[config.mk]
export PLATFORM = ihp-sg13g2
export DESIGN_NAME = sim_time_ctrl
export DESIGN_NICKNAME = d
export VERILOG_FILES = /design/src/rtl/sim_time_ctrl.sv
export SDC_FILE = /design/constraint.sdc
export NUM_CORES = 1
export LEC_CHECK = 0
export BUFFER_PORTS_ARGS = -buffer_cell sg13g2_buf_2
export CAP_MARGIN = 20
export CORE_ASPECT_RATIO = 0.75
export CORE_MARGIN = 20
export CORE_UTILIZATION = 52
export CTS_CLUSTER_DIAMETER = 50
export DETAILED_ROUTE_END_ITERATION = 6
export GPL_TIMING_DRIVEN = 0
export PLACE_DENSITY = 0.89
export SLEW_MARGIN = 0
export SYNTH_ARGS = -nofsm -noshare
export SYNTH_HDL_FRONTEND = slang
export SYNTH_SLANG_ARGS = --single-unit
[constraint.sdc]
create_clock -name clk -period 1.3 [get_ports clk]
set_input_delay 0.13 -clock clk [delete_from_list [all_inputs] [get_ports clk]]
set_output_delay 0.13 -clock clk [all_outputs]
set_load 0.005 [all_outputs]
[src/rtl/sim_time_ctrl.sv]
// Simulation-time pacing stage: issues one step_start per solver timestep,
// holds each step to a fixed cycle budget and flags steps whose solver overran it.
module sim_time_ctrl #(
  parameter int unsigned TIME_W      = 32,
  parameter int unsigned TIME_INC    = 1,
  parameter int unsigned T_END       = 1000000,
  parameter int unsigned STEP_CYCLES = 64,
  parameter int unsigned OVR_W       = 16
) (
  input  logic              clk,
  input  logic              rst,
  input  logic              start,
  input  logic              pause,
  input  logic              solver_done,
  output logic [TIME_W-1:0] sim_time,
  output logic              step_start,
  output logic              running,
  output logic              finished,
  output logic              overrun,
  output logic [OVR_W-1:0]  overrun_cnt
);

  localparam int unsigned CNT_W = (STEP_CYCLES > 2) ? $clog2(STEP_CYCLES) : 1;
  localparam logic [CNT_W-1:0]  CNT_MAX   = CNT_W'(STEP_CYCLES - 1);
  localparam logic [TIME_W-1:0] TIME_STEP = TIME_W'(TIME_INC);
  // Once sim_time reaches this value another increment would pass T_END.
  localparam logic [TIME_W-1:0] TIME_LAST = TIME_W'(T_END - TIME_INC + 1);
  localparam logic [OVR_W-1:0]  OVR_MAX   = '1;

  typedef enum logic [1:0] {S_IDLE, S_WAIT, S_HOLD, S_DONE} state_e;

  state_e             state_q, state_d;
  logic [TIME_W-1:0]  sim_time_q, sim_time_d;
  logic               step_start_q, step_start_d;
  logic               running_q, running_d;
  logic               finished_q, finished_d;
  logic               overrun_q, overrun_d;
  logic [OVR_W-1:0]   overrun_cnt_q, overrun_cnt_d;
  logic [CNT_W-1:0]   cnt_q, cnt_d;
  logic               done_seen_q, done_seen_d;
  logic               ovr_flag_q, ovr_flag_d;
  logic               done_now;
  logic               at_max;

  // A completion pulse coincident with the step launch belongs to no step.
  assign done_now = solver_done && !step_start_q;
  assign at_max   = (cnt_q == CNT_MAX);

  always_comb begin
    state_d       = state_q;
    sim_time_d    = sim_time_q;
    step_start_d  = 1'b0;
    running_d     = running_q;
    finished_d    = finished_q;
    overrun_d     = overrun_q;
    overrun_cnt_d = overrun_cnt_q;
    cnt_d         = cnt_q;
    done_seen_d   = done_seen_q;
    ovr_flag_d    = ovr_flag_q;

    case (state_q)
      S_IDLE, S_DONE: begin
        if (start) begin
          state_d       = S_WAIT;
          sim_time_d    = '0;
          step_start_d  = 1'b1;
          running_d     = 1'b1;
          finished_d    = 1'b0;
          overrun_d     = 1'b0;
          overrun_cnt_d = '0;
          cnt_d         = '0;
          done_seen_d   = 1'b0;
          ovr_flag_d    = 1'b0;
        end
      end
      S_WAIT: begin
        if (!at_max) cnt_d = cnt_q + CNT_W'(1);
        if (done_now) done_seen_d = 1'b1;
        if (at_max && (done_seen_q || done_now)) begin
          if (sim_time_q >= TIME_LAST) begin
            state_d    = S_DONE;
            running_d  = 1'b0;
            finished_d = 1'b1;
          end else if (pause) begin
            state_d = S_HOLD;
          end else begin
            sim_time_d   = sim_time_q + TIME_STEP;
            step_start_d = 1'b1;
            cnt_d        = '0;
            done_seen_d  = 1'b0;
            ovr_flag_d   = 1'b0;
          end
        end else if (at_max && !ovr_flag_q) begin
          // Budget exhausted without a completion: account once per step.
          overrun_d  = 1'b1;
          ovr_flag_d = 1'b1;
          if (overrun_cnt_q != OVR_MAX) overrun_cnt_d = overrun_cnt_q + OVR_W'(1);
        end
      end
      S_HOLD: begin
        if (!pause) begin
          state_d      = S_WAIT;
          sim_time_d   = sim_time_q + TIME_STEP;
          step_start_d = 1'b1;
          cnt_d        = '0;
          done_seen_d  = 1'b0;
          ovr_flag_d   = 1'b0;
        end
      end
      default: state_d = S_IDLE;
    endcase
  end

  always_ff @(posedge clk or posedge rst) begin
    if (rst) begin
      state_q       <= S_IDLE;
      sim_time_q    <= '0;
      step_start_q  <= 1'b0;
      running_q     <= 1'b0;
      finished_q    <= 1'b0;
      overrun_q     <= 1'b0;
      overrun_cnt_q <= '0;
      cnt_q         <= '0;
      done_seen_q   <= 1'b0;
      ovr_flag_q    <= 1'b0;
    end else begin
      state_q       <= state_d;
      sim_time_q    <= sim_time_d;
      step_start_q  <= step_start_d;
      running_q     <= running_d;
      finished_q    <= finished_d;
      overrun_q     <= overrun_d;
      overrun_cnt_q <= overrun_cnt_d;
      cnt_q         <= cnt_d;
      done_seen_q   <= done_seen_d;
      ovr_flag_q    <= ovr_flag_d;
    end
  end

  assign sim_time    = sim_time_q;
  assign step_start  = step_start_q;
  assign running     = running_q;
  assign finished    = finished_q;
  assign overrun     = overrun_q;
  assign overrun_cnt = overrun_cnt_q;

endmodule
==> impl_metrics.tcl, run 1 <==
set metrics [dict create \
    status "complete, but fails checks" \
    failed_checks "max-fanout violations, negative setup slack" \
    cts.sinks 62 \
    hp-class "primary input to register" \
    dpl.hpwl_um 10800 \
    io_buffer_count 55 \
    tightest_slew_ns 0.284 \
    rsz0062_at_grt "true" \
    sw_frac_of_total_pct 25.9 \
    syn_area_um2 6340 \
    drv_cap 0 \
    path_class "register to register" \
    vdd_drop_max_mv 14.4 \
    worstHoldPathCells 3 \
    finalHoldViolations 0 \
    clockBufferDepth 2 \
    regToRegStartpoint "state_q[1]" \
    drc 0 \
    syn2layout_area_growth_pct 40.8 \
    htree_levels 4 \
    fp.dieH_um 136 \
    synth_cell_types 34 \
    seq_area_frac_synth_pct 47.9 \
    nets 597 \
    cp.arrival_ns 1.80 \
    rows 24 \
    cp-startpoint "state_q[1]" \
    syn_inst 394 \
    cts_made_buffers 17 \
    grt-ovfl-total 0 \
    viasPerCell 7.80 \
    hold_path_startpoint "start" \
    dieArea_um2 22700 \
    required_ns 1.51 \
    comb_power_share_pct 26.6 \
    die_x_um 168 \
    p_switching_w 0.00167 \
    r2r_setup_slack_ns -0.29 \
    ant_nets 0 \
    worstPathMaxFanout 6 \
    gp_congestion 0.510 \
    timing.fmax_ghz 0.631 \
    tritoncts "built" \
    maxSlewViolCount 0 \
    p_leak_nw 251 \
    placed_cell_area_um2 7170 \
    diodes 0 \
    cts_root_buf "buf_4" \
    grt.total_usage_pct 11.6 \
    grt_max_degree 17 \
    clk_latency_ns 0.34 \
    period_share_pct 122 \
    period_needed_ns 1.59 \
    wire_per_inst_um 37.1 \
    grt_pass1_wl_um 29400 \
    finalSetupViolCount 58 \
    yosysWarnings 1 \
    end_kind "register" \
    p_int_w 0.00480 \
    antenna_found_initial 0 \
    drtIter0Drc 630 \
    start_kind "register" \
    ctsHoldBuffers 0 \
    clockPowerShare_pct 25.2 \
    grt_pass1_vias 4147 \
    setup_ws_ns -0.286 \
    setup_tns_ns -11.40 \
    ys.flop_type "dfrbpq_1" \
    nWellTaps 0 \
    hold_end "running" \
    syn-num-nets 399 \
    top_level_ports 57 \
    drt_pass1_iterations 4 \
    p_seq_share_pct 48.2 \
    synth_seq_cells 62 \
    r2r_end "sim_time[21]" \
    core-area_um2 11500 \
    power_density_nw_per_um2 724 \
    drive_gt1_share_pct 31.2 \
    avgSynthCellArea_um2 16.1 \
    fin_area_um2 8930 \
    clk_pin_slew_ns 0.03 \
    initial_core_util_pct 55.0 \
    skew_ns 0.00618 \
    drt_wl_total_um 22300 \
    via_count 4677 \
    r2r.worst_path.cells 9 \
    drv_fanout 1 \
    slew_headroom_pct 88.7 \
]
worst max-delay path by stage:
stage	end	slack, ns
2_1_floorplan	sim_time[0]	-0.02
3_3_place_gp	sim_time[25]	-0.23
3_5_place_dp	sim_time[11]	-0.62
4_1_cts	sim_time[15]	-0.13
5_1_grt	sim_time[15]	-0.34
6_report	sim_time[21]	-0.29
power groups by stage:
stage	registers, W	logic (W)	clock network [W]
5_1_grt	0.00313	0.00178	0.00170
3_3_place_gp	0.00312	0.000875	0
2_1_floorplan	0.00309	0.000640	0
3_5_place_dp	0.00314	0.000968	0
6_report	0.00312	0.00172	0.00163
4_1_cts	0.00309	0.00143	0.00158
critical path, stage by stage (launching register included):
cell	delay, ns
dfrbpq_2	0.22
xnor2_1	0.14
buf_2	0.14
buf_8	0.09
buf_1	0.08
nand2_2	0.14
nand2_2	0.14
nand4_1	0.23
or3_1	0.21
a21oi_1	0.07
layer usage:
layer / wire (um) / GRT usage, % / vias up / share of wire [%]
Metal5: 148 / 0 / - / 0.66
Metal4: 4020 / 2.02 / 38 / 18
Metal3: 8680 / 16.1 / 557 / 39
Metal2: 9430 / 30.7 / 2175 / 42
Metal1: - / - / 1907 / -
cells by family (layout without fill, tap and decap cells):
family | count (synthesis) | after routing | share of synthesized area (%)
flops | 62 | 62 | 47.9
simple gates | 187 | 187 | 30.2
xor+xnor | 3 | 3 | 0.686
mux | 4 | 4 | 1.14
compound gates | 107 | 107 | 15.9
buf+inv | 31 | 237 | 4.18
synth_stat cells (4+ instances only):
| cell | instances | area, um^2 |
|---|---|---|
| a21o_1 | 7 | 88.9 |
| a21oi_1 | 41 | 372 |
| and2_1 | 8 | 72.6 |
| and3_1 | 9 | 114 |
| and4_1 | 5 | 72.6 |
| buf_1 | 9 | 65.3 |
| buf_4 | 6 | 87.1 |
| dfrbpq_1 | 62 | 3040 |
| inv_1 | 13 | 70.8 |
| mux2_1 | 4 | 72.6 |
| nand2_1 | 22 | 160 |
| nand2b_1 | 11 | 99.8 |
| nand3_1 | 26 | 236 |
| nand3b_1 | 6 | 76.2 |
| nand4_1 | 21 | 229 |
| nor2_1 | 16 | 116 |
| nor2b_1 | 5 | 45.4 |
| nor3_1 | 10 | 90.7 |
| nor4_1 | 7 | 76.2 |
| o21ai_1 | 56 | 508 |
| or3_1 | 29 | 368 |
area by class of cell:
class | instances | area, um^2
Clock buffer | 25 | 450
Inverter | 13 | 72.6
Buffer | 17 | 296
Timing Repair Buffer | 180 | 1800
Fill cell | 398 | 2610
Multi-Input combinational cell | 301 | 3190
Sequential cell | 62 | 3110
Clock inverter | 2 | 10.9
metrics by stage:
stage	util [%]	power [W]	instances	hold slack (ns)	setup WS (ns)
floorplan	-	0.00373	394	0.273	-0.0193
CTS	75.6	0.00609	590	0.0584	-0.126
detailed placement	62.1	0.00411	477	0.291	-0.624
global route	77.4	0.00661	600	0.142	-0.340
finish	77.4	0.00647	600	0.132	-0.286
global placement	60.4	0.00400	449	0.288	-0.232
cell usage in the layout, fill, tap and decap left out, types with 3 or more instances in the layout:
cell	Yosys	layout
nand4_1	21	21
nor3_1	10	7
nand3_1	26	26
nand2_1	22	19
buf_1	9	112
o21ai_1	56	56
and3_2	0	3
or2_1	3	3
and4_2	1	4
nor2_1	16	16
and2_1	8	7
a21o_1	7	5
nand2b_1	11	10
buf_4	6	5
nor3_2	3	6
a21oi_1	41	36
nor4_2	1	7
a21oi_2	0	5
buf_16	0	8
buf_2	2	68
and3_1	9	6
nand3b_1	6	6
mux2_1	4	3
dfrbpq_2	0	38
nand2_2	1	4
buf_8	1	29
nor2b_1	5	3
inv_1	13	14
or3_1	29	29
dfrbpq_1	62	24
repair_timing:
item / in CTS / in global routing
setup endpoints to repair: 54 / 61
setup buffers: 91 / 23
pin swaps: 78 / 36
resized for setup: 89 / 27
flip-flops by register name, indices dropped and copies added, names as in the netlist:
register     cells
sim_time        32
overrun          1
step_start       1
running          1
ovr_flag_q       1
cnt_q            6
state_q          2
finished         1
overrun_cnt     16
done_seen_q      1
(Power assumes the default switching activity.)
==> inputs of run 2 (changes only) <==
--- a/config.mk
+++ b/config.mk
@@ -9,11 +9,11 @@
 export CAP_MARGIN = 20
 export CORE_ASPECT_RATIO = 0.75
 export CORE_MARGIN = 20
-export CORE_UTILIZATION = 52
+export CORE_UTILIZATION = 44
 export CTS_CLUSTER_DIAMETER = 50
 export DETAILED_ROUTE_END_ITERATION = 6
 export GPL_TIMING_DRIVEN = 0
-export PLACE_DENSITY = 0.89
+export PLACE_DENSITY = 0.79
 export SLEW_MARGIN = 0
 export SYNTH_ARGS = -nofsm -noshare
 export SYNTH_HDL_FRONTEND = slang
==> impl_metrics.tcl, run 2 (synthesis gave the netlist of run 1 again) <==
set metrics [dict create \
    dpl.hpwl_um 11000 \
    grt_max_degree 17 \
    place_inst 477 \
    clockBufferDepth 2 \
    required_ns 1.50 \
    top_level_ports 57 \
    grt-ovfl-total 0 \
    finalSetupViolCount 52 \
    die_x_um 179 \
    period_needed_ns 1.54 \
    tightest_slew_ns 0.255 \
    initial_core_util_pct 46.7 \
    final_common_cell "buf_1" \
    grt.total_usage_pct 8.85 \
    holdWs_ns 0.0900 \
    drt_wl_total_um 17900 \
    finalHoldViolations 0 \
    placed_cell_area_um2 7170 \
    fp.dieH_um 144 \
    comb_power_share_pct 26.0 \
    sw_frac_of_total_pct 23.9 \
    cp.arrival_ns 1.73 \
    end_kind "register" \
    ctsHoldBuffers 0 \
    vdd_drop_max_mv 19.0 \
    hold_path_startpoint "start" \
    via_count 4079 \
    path_class "register to register" \
    cts_made_buffers 17 \
    nets 588 \
    drv_cap 0 \
    skew_ns 0.00731 \
    p_leak_nw 371 \
    grt_pass1_vias 3760 \
    timing.fmax_ghz 0.651 \
    maxSlewViolCount 0 \
    p_switching_w 0.00152 \
    drtIter0Drc 381 \
    rsz0062_at_grt "true" \
    gp_congestion 0.506 \
    drv_fanout 1 \
    setup_tns_ns -7.03 \
    clk_pin_slew_ns 0.03 \
    slew_headroom_pct 89.8 \
    drive_gt1_share_pct 33.6 \
    core-area_um2 13600 \
    cts_root_buf "buf_4" \
    diodes 0 \
    clockPowerShare_pct 25.3 \
    drc 0 \
    rows 26 \
    regToRegStartpoint "sim_time[20]" \
    viasPerCell 6.88 \
    failed_checks "max-fanout violations, negative setup slack" \
    metal3WireLength_um 7650 \
    tritoncts "built" \
    layoutNonFillerInstCount 593 \
    ant_nets 0 \
    antenna_found_initial 0 \
    syn2layout_area_growth_pct 41.1 \
    power_w 0.00637 \
    wl_metal2_um 8650 \
    fin_area_um2 8960 \
    nWellTaps 0 \
    setup_ws_ns -0.236 \
    dr_wl_metal4_um 1650 \
    dieArea_um2 25700 \
    wire_per_inst_um 30.3 \
    cts.sinks 62 \
    grt_pass1_wl_um 25400 \
    hp-class "primary input to register" \
    worstPathMaxFanout 8 \
    power_density_nw_per_um2 712 \
    drt_pass1_iterations 5 \
    io_buffer_count 55 \
    final_cell_mix "103 x buf_1, 71 x buf_2, 56 x o21ai_1" \
    status "complete, but fails checks" \
    htree_levels 4 \
    largest_reg_flops 32 \
    period_share_pct 118 \
    start_kind "register" \
    p_seq_share_pct 48.7 \
    cp-startpoint "sim_time[20]" \
    p_int_w 0.00485 \
    clk_latency_ns 0.34 \
]
run 2: changes by cell type in the layout (fill, tap and decap cells not counted), sizes merged:
cell,before,now
buf,222,215
run 2: worst paths after layout:
| kind | slack [ns] | endpoint | depth (start not counted) |
|---|---|---|---|
| max reg2reg | -0.24 | sim_time[30] | 11 |
| max | -0.24 | sim_time[30] | 11 |
| min | 0.09 | sim_time[5] | 3 |
| min reg2reg | 0.30 | running | 2 |
| max in group asynchronous | 0.52 | sim_time[24] | 5 |
| min in group asynchronous | 0.19 | sim_time[3] | 3 |
run 2: critical path: stages, from the launching register on:
cell	delay, ns
dfrbpq_2	0.22
nor4_2	0.17
nand3_1	0.13
buf_2	0.12
nor3_2	0.11
a21oi_2	0.10
buf_8	0.10
buf_16	0.08
buf_16	0.07
buf_16	0.07
or3_1	0.14
a21oi_1	0.08
run 2: final cells by class:
| cell class | count | area (um^2) |
|---|---|---|
| clock buffer | 27 | 464 |
| multi-input combinational | 301 | 3250 |
| fill | 606 | 4630 |
| timing repair buffer | 172 | 1730 |
| sequential | 62 | 3110 |
| buffer | 16 | 319 |
| inverter | 13 | 72.6 |
| clock inverter | 2 | 10.9 |
run 2: what timing repair did:
| action | in CTS | in global routing |
|---|---|---|
| resized for setup | 85 | 42 |
| setup buffers | 52 | 45 |
| pin swaps | 54 | 63 |
| endpoints found under the hold margin | 0 | 0 |
| endpoints found under the setup margin | 56 | 60 |
run 2: metrics by stage:
step	util [%]	setup slack, ns
finish	65.9	-0.236
global route	65.9	-0.300
CTS	62.3	-0.103
detailed placement	52.8	-0.637
global placement	51.3	-0.252
floorplan	-	-0.0193
run 2: power by group through the flow:
stage	Sequential, W	Combinational [W]	Clock [W]
final	0.00310	0.00166	0.00161
after detailed placement	0.00314	0.000971	0
after global placement	0.00312	0.000888	0
after CTS	0.00309	0.00148	0.00162
after global routing	0.00312	0.00175	0.00172
after floorplan	0.00309	0.000640	0
run 2: routing by layer:
layer / vias to the layer above / GRT usage, % / part of all wire, %
Metal1: 1893 / - / -
Metal4: 0 / 0.381 / 9.2
Metal5: - / 0 / 0
Metal3: 266 / 13.6 / 43
Metal2: 1920 / 22.7 / 48
